`src/rtl/fx2_pkg.sv`:
```
// fx2_pkg: shared state type and constants for the FX2LP slave-FIFO blocks
package fx2_pkg;
  typedef enum logic [1:0] {IDLE, WRITE, PKTEND, WAIT_FLAG} fx2_state_e;
  localparam logic [1:0] EP2_ADDR = 2'b00;
  localparam logic [1:0] EP4_ADDR = 2'b01;
  localparam logic [1:0] EP6_ADDR = 2'b10;
  localparam logic [1:0] EP8_ADDR = 2'b11;
  localparam int FD_W = 16;
endpackage

```
`src/rtl/fx2_in_writer.sv`:
```
// fx2_in_writer: drains a FWFT buffer into an FX2LP slave-FIFO IN endpoint, framing
// full packets and closing partial ones with PKTEND after an idle timeout
module fx2_in_writer
  import fx2_pkg::*;
#(
  parameter logic [1:0] EP_ADDR = EP6_ADDR,
  parameter int PKT_WORDS = 256,
  parameter int IDLE_TIMEOUT = 1024,
  parameter int FLAG_LAT = 4
) (
  input  logic            fifo_clk,
  input  logic            reset,
  input  logic [FD_W-1:0] fifo_dout,
  input  logic            fifo_empty,
  output logic            fifo_read_busy,
  input  logic            fx2_full_n,
  output logic [FD_W-1:0] fx2_fd,
  output logic            fx2_slwr_n,
  output logic            fx2_pktend_n,
  output logic            fx2_sloe_n,
  output logic [1:0]      fx2_fifoadr,
  output logic [15:0]     pkt_count,
  output logic            busy
);
  localparam int WW = $clog2(PKT_WORDS);
  localparam int IW = $clog2(IDLE_TIMEOUT);
  localparam int LW = FLAG_LAT > 1 ? $clog2(FLAG_LAT) : 1;
  fx2_state_e r_state, w_next;
  logic [WW-1:0] r_word_cnt;
  logic [IW-1:0] r_idle_cnt;
  logic [LW-1:0] r_lat_cnt;
  logic w_last, w_timeout, w_lat_done, w_commit;
  assign fifo_read_busy = r_state == WRITE && !fifo_empty;
  assign w_last = fifo_read_busy && r_word_cnt == WW'(PKT_WORDS - 1);
  // timeout only counts empty cycles, so fresh data always wins the tie
  assign w_timeout = r_state == WRITE && fifo_empty && r_idle_cnt == IW'(IDLE_TIMEOUT - 1);
  assign w_lat_done = r_lat_cnt == LW'(FLAG_LAT - 1);
  assign w_commit = w_last || r_state == PKTEND;
  assign fx2_sloe_n = 1'b1;
  assign fx2_fifoadr = EP_ADDR;
  assign busy = r_state != IDLE;
  always_comb begin
    w_next = r_state;
    case (r_state)
      IDLE:    w_next = (!fifo_empty && fx2_full_n) ? WRITE : IDLE;
      WRITE:   w_next = w_last ? WAIT_FLAG : w_timeout ? PKTEND : WRITE;
      PKTEND:  w_next = WAIT_FLAG;
      default: w_next = w_lat_done ? IDLE : WAIT_FLAG;
    endcase
  end
  always_ff @(posedge fifo_clk or posedge reset)
    if (reset) r_state <= IDLE;
    else r_state <= w_next;
  always_ff @(posedge fifo_clk or posedge reset)
    if (reset) begin
      fx2_fd       <= '0;
      fx2_slwr_n   <= 1'b1;
      fx2_pktend_n <= 1'b1;
      pkt_count    <= '0;
      r_word_cnt   <= '0;
      r_idle_cnt   <= '0;
      r_lat_cnt    <= '0;
    end else begin
      fx2_slwr_n   <= !fifo_read_busy;
      fx2_pktend_n <= r_state != PKTEND;
      if (fifo_read_busy) fx2_fd <= fifo_dout;
      pkt_count    <= pkt_count + 16'(w_commit);
      r_word_cnt   <= w_commit ? '0 : fifo_read_busy ? r_word_cnt + 1'b1 : r_word_cnt;
      r_idle_cnt   <= (fifo_read_busy || r_state == PKTEND) ? '0 :
                      (r_state == WRITE && !w_timeout) ? r_idle_cnt + 1'b1 : r_idle_cnt;
      r_lat_cnt    <= r_state == WAIT_FLAG ? r_lat_cnt + 1'b1 : '0;
    end
endmodule

```
`config.mk`:
```
export PLATFORM = ihp-sg13g2
export DESIGN_NAME = fx2_in_writer
export DESIGN_NICKNAME = d
export VERILOG_FILES = /design/src/rtl/fx2_pkg.sv /design/src/rtl/fx2_in_writer.sv
export SDC_FILE = /design/constraint.sdc
export NUM_CORES = 1
export LEC_CHECK = 0
export BUFFER_PORTS_ARGS = -buffer_cell sg13g2_buf_2
export CORE_ASPECT_RATIO = 1.1
export CORE_UTILIZATION = 25
export DETAILED_ROUTE_END_ITERATION = 10
export MAX_ROUTING_LAYER = Metal4
export SYNTH_ARGS = -nofsm -noshare
export SYNTH_HDL_FRONTEND = slang
export SYNTH_SLANG_ARGS = --single-unit
export TNS_END_PERCENT = 100
```
`constraint.sdc`:
```
create_clock -name fifo_clk -period 1.6 [get_ports fifo_clk]
set_input_delay 0.24 -clock fifo_clk [delete_from_list [all_inputs] [get_ports fifo_clk]]
set_output_delay 0.24 -clock fifo_clk [all_outputs]
set_load 0.005 [all_outputs]
```
[Word level (Yosys, flattened, before mapping)]
Index checks and enable logic that the tools add are counted.
Storage, ports and cells
  word-level logic and storage cells: 44
  output and inout port bits: 39
  input bits: 20
  bits in registers: 56
Operators by class
  add/subtract/negate cells: 4
  mux-type cells: 10
  reductions and logical operators: 15
  equal/unequal tests: 7
Operator list (number)
  $mux W10: 2
  $add A16 B1 Y16: 1
  $mux W8: 2
  $add A10 B1 Y10 const B: 1
  $eq A10 B10 Y1 const B: 1
  $add A8 B1 Y8 const B: 1
  $eq A8 B8 Y1 const B: 1
  $mux W2: 4
  $eq A2 B2 Y1 const B: 3
  $logic_and A1 B1 Y1: 6
  $pmux W2 S3: 1
  $reduce_bool A2 Y1: 3
  $logic_not A1 Y1: 3
  $add A2 B1 Y2 const B: 1
  $eq A2 B1 Y1 const B: 1
  $logic_not A2 Y1: 1
  $logic_or A1 B1 Y1: 2
  $ne A2 B2 Y1 const B: 1
  $mux W1: 1

[Depth between registers and ports, before layout]
Gate-level depths: netlist (run 1).
  depth after elaboration: 7
  mapped depth: 7
  gate-level depth less buffers: 7

[Worst setup path after synthesis (run 1)]
No wires, ideal clock.
  path kind: register to register
  from: reg r_state[1]
  to: reg pkt_count[12]
  setup time: 0.123 ns
  cell stages (with the launch flop): 7
  required time: 1.477 ns
  data arrival time: 1.152 ns
  clock period less this slack: 1.275 ns
  path buffers: 1
  setup slack: 0.325 ns
  cells stage by stage: dfrbpq_1 nand2b_2 or4_1 o21ai_1 buf_4 nand4_1 xnor2_1
On the way
  word-level cells in the longest chain between the ends: 5
  elaborated cells on any way between the ends: 6
  classes of those cells: add/sub (1); eq/ne (2); reduce/logical (3)
RTL lines
  start: declaration: RTL line fx2_in_writer.sv:28  | fx2_state_e r_state, w_next;
  start signal: assignment: RTL line fx2_in_writer.sv:53  | else r_state <= w_next;
  $eq A2 B1 Y1: RTL line fx2_in_writer.sv:33  | assign fifo_read_busy = r_state == WRITE && !fifo_empty;
  $logic_and A1 B1 Y1: RTL line fx2_in_writer.sv:33
  $logic_and A1 B1 Y1: RTL line fx2_in_writer.sv:34  | assign w_last = fifo_read_busy && r_word_cnt == WW'(PKT_WORDS - 1);
  $logic_or A1 B1 Y1 (*): RTL line fx2_in_writer.sv:38  | assign w_commit = w_last || r_state == PKTEND;
  $add A16 B1 Y16 (*): RTL line fx2_in_writer.sv:67  | pkt_count <= pkt_count + 16'(w_commit);
  end signal: assignment: RTL line fx2_in_writer.sv:67
  end: declaration: RTL line fx2_in_writer.sv:22  | output logic [15:0] pkt_count,
Every way passes the cells marked *; elsewhere a longest branch is shown, timed or not.
A chain may end at the register's enable or synchronous reset.

[Worst setup path in the final report (run 1)]
Ends and elaborated chain as after synthesis.

==> flow_summary.toml, run 1 <==
[cells_and_area]
finish.net_count = 337
most-common-layout-cells = "56 x dfrbpq_1, 56 x buf_2, 21 x nand2_1, 20 x buf_1, 19 x xnor2_1"
num-fill-cells = 1207
drive_gt1_share_pct = 21.6
stdcell_area_um2 = 5460
insertedDiodeCount = 0
area_added_between_synthesis_and_finish_pct = 17.9

[routing]
metal3_length_um = 3580
vias = 1877
ant_nets = 0
drt-metal2-wl_um = 4340
drc = 0
via_per_inst = 5.96
wl_per_cell_um = 25.5
route.metal4.wl_um = 109
routed_wire_length_um = 8030
drt-pass1-iter-count = 4
drt_first_iter_violations = 73

[placed_design]
final_hpwl_dp_um = 6260
place_ws_ns = 0.126
placement.cell_area_um2 = 5250
gpl.final_weighted_congestion = 0.564
placement.io_buffers = 55

[worst_setup_path]
start_kind = "flip-flop"
worstPathMaxFanout = 7
worstSetupPathType = "flip-flop to flip-flop"
worst-endpoint-required_ns = 1.66
critical_path_arrival_ns = 1.49
critical_path_capture_point_type = "flip-flop"

[global_route]
global_route.usage.metal4_pct = 0.0617
globalRoutemetal2Util_pct = 9.81
grt_antenna_before_repair = 0
busiest_layer_in_global_routing = "Metal2"
grt_util_metal3_pct = 5.69
global_route.overflow_total = 0
globalRouteTotalUtil_pct = 5.23
first_pass_grt_wire_length_um = 12500
number_of_global_route_vias_before_repair = 1944
grt_start_max_net_pins = 9

[run]
max_cap_violations = 0

[floorplan]
std_cell_rows = 37
ios = 59
floorplan.initialDensity_pct = 25.7
core_region_area_um2 = 18100
floorplan.die.height_um = 178
die_area_um2 = 29300
taps = 0
die_width_um = 165

[logic_synthesis]
synth_xor_xnor_area_share_pct = 8.14
postSynthAreaPerCell_um2 = 19.6
synth_comb_area_leader = "simple AND/OR/NAND/NOR gates"
synth_top_area_share_pct = 59.2
synth-compound-area-share_pct = 4.58
synth_mux_area_share_pct = 6.26
yosys.area.top_type = "dfrbpq_1"
synth.yosys.seq_area_share_pct = 59.2
yosys_warnings = 1
synthSimpleGateAreaFrac_pct = 18.5
synthesized_instance_count = 236
ys_ff_latch = 56
synth_top_cells_by_area = "dfrbpq_1 59%, mux2_1 6.3%, xnor2_1 6.0%"
ys_types = 31
synthesis.area_um2 = 4630

[power]
p_leak_nw = 812
report.power.total_w = 0.00394
irDropWorstVdd_v = 0.00640
power_density_nw_per_um2 = 722

[clocking]
cts.clk_slew.worst_paths_ns = 0.03
post_cts_setup_driven_buffer_insertion_count = 0
htreeDepth = 3
worstSkewPairLatency_ns = 0.18
tritoncts = "built"
total_clock_buffers_created_by_cts = 9
clock-sinks = 56
clockRootBuffer = "buf_8"
cts_max_path_buffers = 2

[timing]
final_number_of_max_transition_violations = 0
grt_setup_unrepaired = "no"
max_frequency_ghz = 0.697
hold_viol_final = 0
tightest_slew_ns = 0.263
finalCriticalPeriod_ns = 1.43
layout_worst_path_cycle_share_pct = 89.6
final_worst_setup_slack_ns = 0.166
drv_fanout = 0
final.setup.tns_ns = 0
finalSetupViolations = 0
maxSlewHeadroom_pct = 89.5
fin_worst_hold_slack_ns = 0.253
setup_clock_skew_after_layout_ns = 0.00501

[outcome]
run_status = "completed"

[hold_path]
worst_hold_path_type = "input port to flip-flop"
==> critical path: stages, from the launching register on <==
cell and delay (ns):
dfrbpq_1 0.22, nand2b_2 0.18, or4_1 0.27, o21ai_1 0.18, buf_2 0.16, nand4_1 0.17, xnor2_1 0.13
==> metal layers <==
metal,up-vias,share of wire (%)
Metal3,19,45
Metal2,849,54
Metal5,-,0
Metal4,0,1.4
Metal1,1009,-
==> cell families after synthesis <==
kind of cell,Yosys count
AOI/OAI and AO/OA,21
xor gates and xnor gates,26
buffers and inverters,21
DFF,56
muxes,16
other,2
and+or+nand+nor,94
==> power breakdown <==
part	switching, W	internal (W)
clock	0.000320	0.000414
combinational	0.000307	0.000381
sequential	0.000163	0.00236
total	0.000790	0.00315
==> cell usage after synthesis <==
library cell	number
a21o_1	1
a21oi_1	7
a221oi_1	3
a22oi_1	1
and2_1	6
and3_1	3
and4_1	4
buf_1	6
buf_2	1
buf_4	1
dfrbpq_1	56
inv_1	13
mux2_1	16
nand2_1	21
nand2b_1	4
nand2b_2	1
nand3_1	15
nand3b_1	2
nand4_1	10
nor2_1	17
nor2_2	1
nor2b_1	1
nor3_1	5
nor4_1	2
o21ai_1	9
or2_1	1
or4_1	1
tiehi	1
tielo	1
xnor2_1	19
xor2_1	7
==> final cells by class <==
type                    count  area [um2]  share of cell area, %
clock buffers               9         212                   3.89
inverters                  13        70.8                   1.30
multi-input cells         157        1740                   31.8
flip-flops and latches     56        2740                   50.2
repair buffers             77         677                   12.4
tie cells                   3        21.8                  0.399
==> worst paths after layout <==
path / startpoint / to / slack (ns) / cells after the start
max: r_state[1] / pkt_count[12] / 0.17 / 6
min: fifo_dout[12] / fx2_fd[12] / 0.25 / 2
max reg2reg: r_state[1] / pkt_count[12] / 0.17 / 6
min reg2reg: pkt_count[15] / pkt_count[15] / 0.28 / 1
max in group asynchronous: reset / r_idle_cnt[2] / 0.79 / 4
min in group asynchronous: reset / fx2_fd[8] / 0.43 / 2
==> sequential cells by signal, summed over array words and instances (netlist names) <==
signal        cells
fx2_fd           16
fx2_pktend_n      1
fx2_slwr_n        1
pkt_count        16
r_idle_cnt       10
r_lat_cnt         2
r_state           2
r_word_cnt        8
==> per-stage QoR <==
| step | cells | utilization (%) |
|---|---|---|
| after global placement | 306 | 29.1 |
| after floorplan | 237 | - |
| final | 315 | 30.3 |
| after CTS | 315 | 30.2 |
| after detailed placement | 306 | 29.1 |
| after global routing | 315 | 30.3 |
==> timing repair <==
action | 4_1_cts | 5_1_grt
endpoints found under the setup margin | 0 | 1
hold buffers | 0 | 0
hold endpoints to repair | 0 | 0
gates resized for setup | 0 | 1
Power figures use the tool's default switching activity.
==> run 2, diff against run 1 <==
--- a/config.mk
+++ b/config.mk
@@ -5,10 +5,11 @@
 export SDC_FILE = /design/constraint.sdc
 export NUM_CORES = 1
 export LEC_CHECK = 0
-export BUFFER_PORTS_ARGS = -buffer_cell sg13g2_buf_2
 export CORE_ASPECT_RATIO = 1.1
+export CORE_MARGIN = 20
 export CORE_UTILIZATION = 25
 export DETAILED_ROUTE_END_ITERATION = 10
+export DONT_BUFFER_PORTS = 1
 export MAX_ROUTING_LAYER = Metal4
 export SYNTH_ARGS = -nofsm -noshare
 export SYNTH_HDL_FRONTEND = slang
==> run 2 against run 1 <==
Sequential share of layout area grew 5.4 points. First-iteration DRC count up 33%. Critical endpoint is now pkt_count[8]. Count of clock-buffer cells in the layout is the same. Non-clock buffer count is 57 lower. Maximum frequency rose by 5.7%. Setup slack gained 0.077 ns. Global-route usage down 0.40 points. Utilization shrank 3.0 points. Die area grew 5.9%. Wire length is 3.8% lower. Final area down 9.7%. Clock skew decreased by 0.0026 ns.
==> flow_summary.toml, run 2 (synthesized netlist as in run 1, its figures left out) <==
[floorplan]
ios = 59
floorplan.initialDensity_pct = 25.6
std_cell_rows = 37
core_region_area_um2 = 18100
die_area_um2 = 31000
taps = 0
floorplan.die.height_um = 183
die_width_um = 170

[power]
power_density_nw_per_um2 = 765
irDropWorstVdd_v = 0.00671
p_leak_nw = 844

[worst_setup_path]
worst-path-buf-inv = 1
worstReg2RegStart = "r_state[1]"
worst-endpoint-required_ns = 1.66
path_cells = "nand2b_2, or4_1, o21ai_1, buf_1, nand4_1, xnor2_1"
worstPathMaxFanout = 7
worstSetupPathType = "flip-flop to flip-flop"
slowest_delay_ns = 0.27
start_kind = "flip-flop"
path_delay_family = "simple AND/OR/NAND/NOR gates"
critical_path.reg2reg.endpoint = "pkt_count[8]"
reg2reg_slack_ns = 0.24
critical_path_capture_point_type = "flip-flop"
rr_worst_depth = 6
crit_path_top_delay_cell = "or4_1"
critical_path_arrival_ns = 1.41

[clocking]
htreeDepth = 3
worstSkewPairLatency_ns = 0.17
clockRootBuffer = "buf_8"
cts_repair_resize_count = 0
total_clock_buffers_created_by_cts = 9
hold_buffers = 0
tritoncts = "built"
post_cts_setup_driven_buffer_insertion_count = 0
cts.clk_slew.worst_paths_ns = 0.03
clock-sinks = 56
cts_max_path_buffers = 2

[cells_and_area]
most-common-layout-cells = "56 x dfrbpq_1, 21 x nand2_1, 19 x xnor2_1, 19 x buf_1, 17 x nor2_1"
top_regs = "fx2_fd (16), pkt_count (16), r_idle_cnt (10)"
finish.net_count = 280
final_util_pct = 27.2
area_added_between_synthesis_and_finish_pct = 6.46
drive_gt1_share_pct = 4.65
insertedDiodeCount = 0
final_common_cell = "dfrbpq_1"

[global_route]
number_of_global_route_vias_before_repair = 1771
global_route.overflow_total = 0
globalRouteTotalUtil_pct = 4.83
first_pass_grt_wire_length_um = 12100
grt_antenna_before_repair = 0
grt_start_max_net_pins = 9

[routing]
drt_first_iter_violations = 97
via_per_inst = 6.58
vias = 1697
wl_per_cell_um = 29.9
drt-pass1-iter-count = 4
drc = 0
ant_nets = 0
routed_wire_length_um = 7720

[hold_path]
hold_start = "fifo_empty"
min_delay_path_depth = 2
worst_hold_path_type = "input port to flip-flop"
min_delay_worst_endpoint = "r_idle_cnt[0]"

[timing]
hold_viol_final = 0
maxSlewHeadroom_pct = 88.6
finalSetupViolations = 0
layout_worst_path_cycle_share_pct = 84.8
drv_fanout = 0
final_number_of_max_transition_violations = 0
setup_clock_skew_after_layout_ns = 0.00242
final.setup.tns_ns = 0
grt_setup_unrepaired = "no"
max_frequency_ghz = 0.737
tightest_slew_ns = 0.286
finalCriticalPeriod_ns = 1.36

[placed_design]
placement.io_buffers = 0
final_hpwl_dp_um = 6070
gpl.final_weighted_congestion = 0.598

[run]
max_cap_violations = 0

[outcome]
run_status = "completed"
## run 2: final cells by class
class	count	area (um2)
timing repair buffer	20	147
sequential	56	2740
tie	3	21.8
multi-input combinational	157	1740
inverter	13	70.8
clock buffer	9	212
fill	1207	13200
## run 2: power by group
part           switching [W]  internal (W)
registers           0.000200       0.00236
clock network       0.000314      0.000414
logic               0.000232      0.000252
## run 2: worst max path at each step
stage / startpoint / end / cells past startpoint
2_1_floorplan: reset / fx2_fd[0] / 1
3_3_place_gp: r_state[1] / pkt_count[8] / 6
3_5_place_dp: r_state[1] / pkt_count[8] / 6
4_1_cts: r_state[1] / pkt_count[8] / 6
5_1_grt: r_state[0] / pkt_count[8] / 6
6_report: r_state[1] / pkt_count[8] / 6
## run 2: metal layers
metal / track usage (%) / vias to the layer above / wire length, um
Metal5: - / - / 0
Metal2: 9.19 / 785 / 4240
Metal1: - / 894 / -
Metal4: 0 / 0 / 89
Metal3: 5.18 / 18 / 3390
## run 2: through the flow
stage	instance area, um2	hold WS (ns)	worst slack, ns	std cells	total power [W]
6_report	4930	0.172	0.243	258	0.00377
3_5_place_dp	4720	0.277	0.243	249	0.00308
2_1_floorplan	4640	0.254	0.171	237	0.00291
4_1_cts	4930	0.169	0.238	258	0.00382
5_1_grt	4930	0.174	0.123	258	0.00395
3_3_place_gp	4720	0.268	0.285	249	0.00306
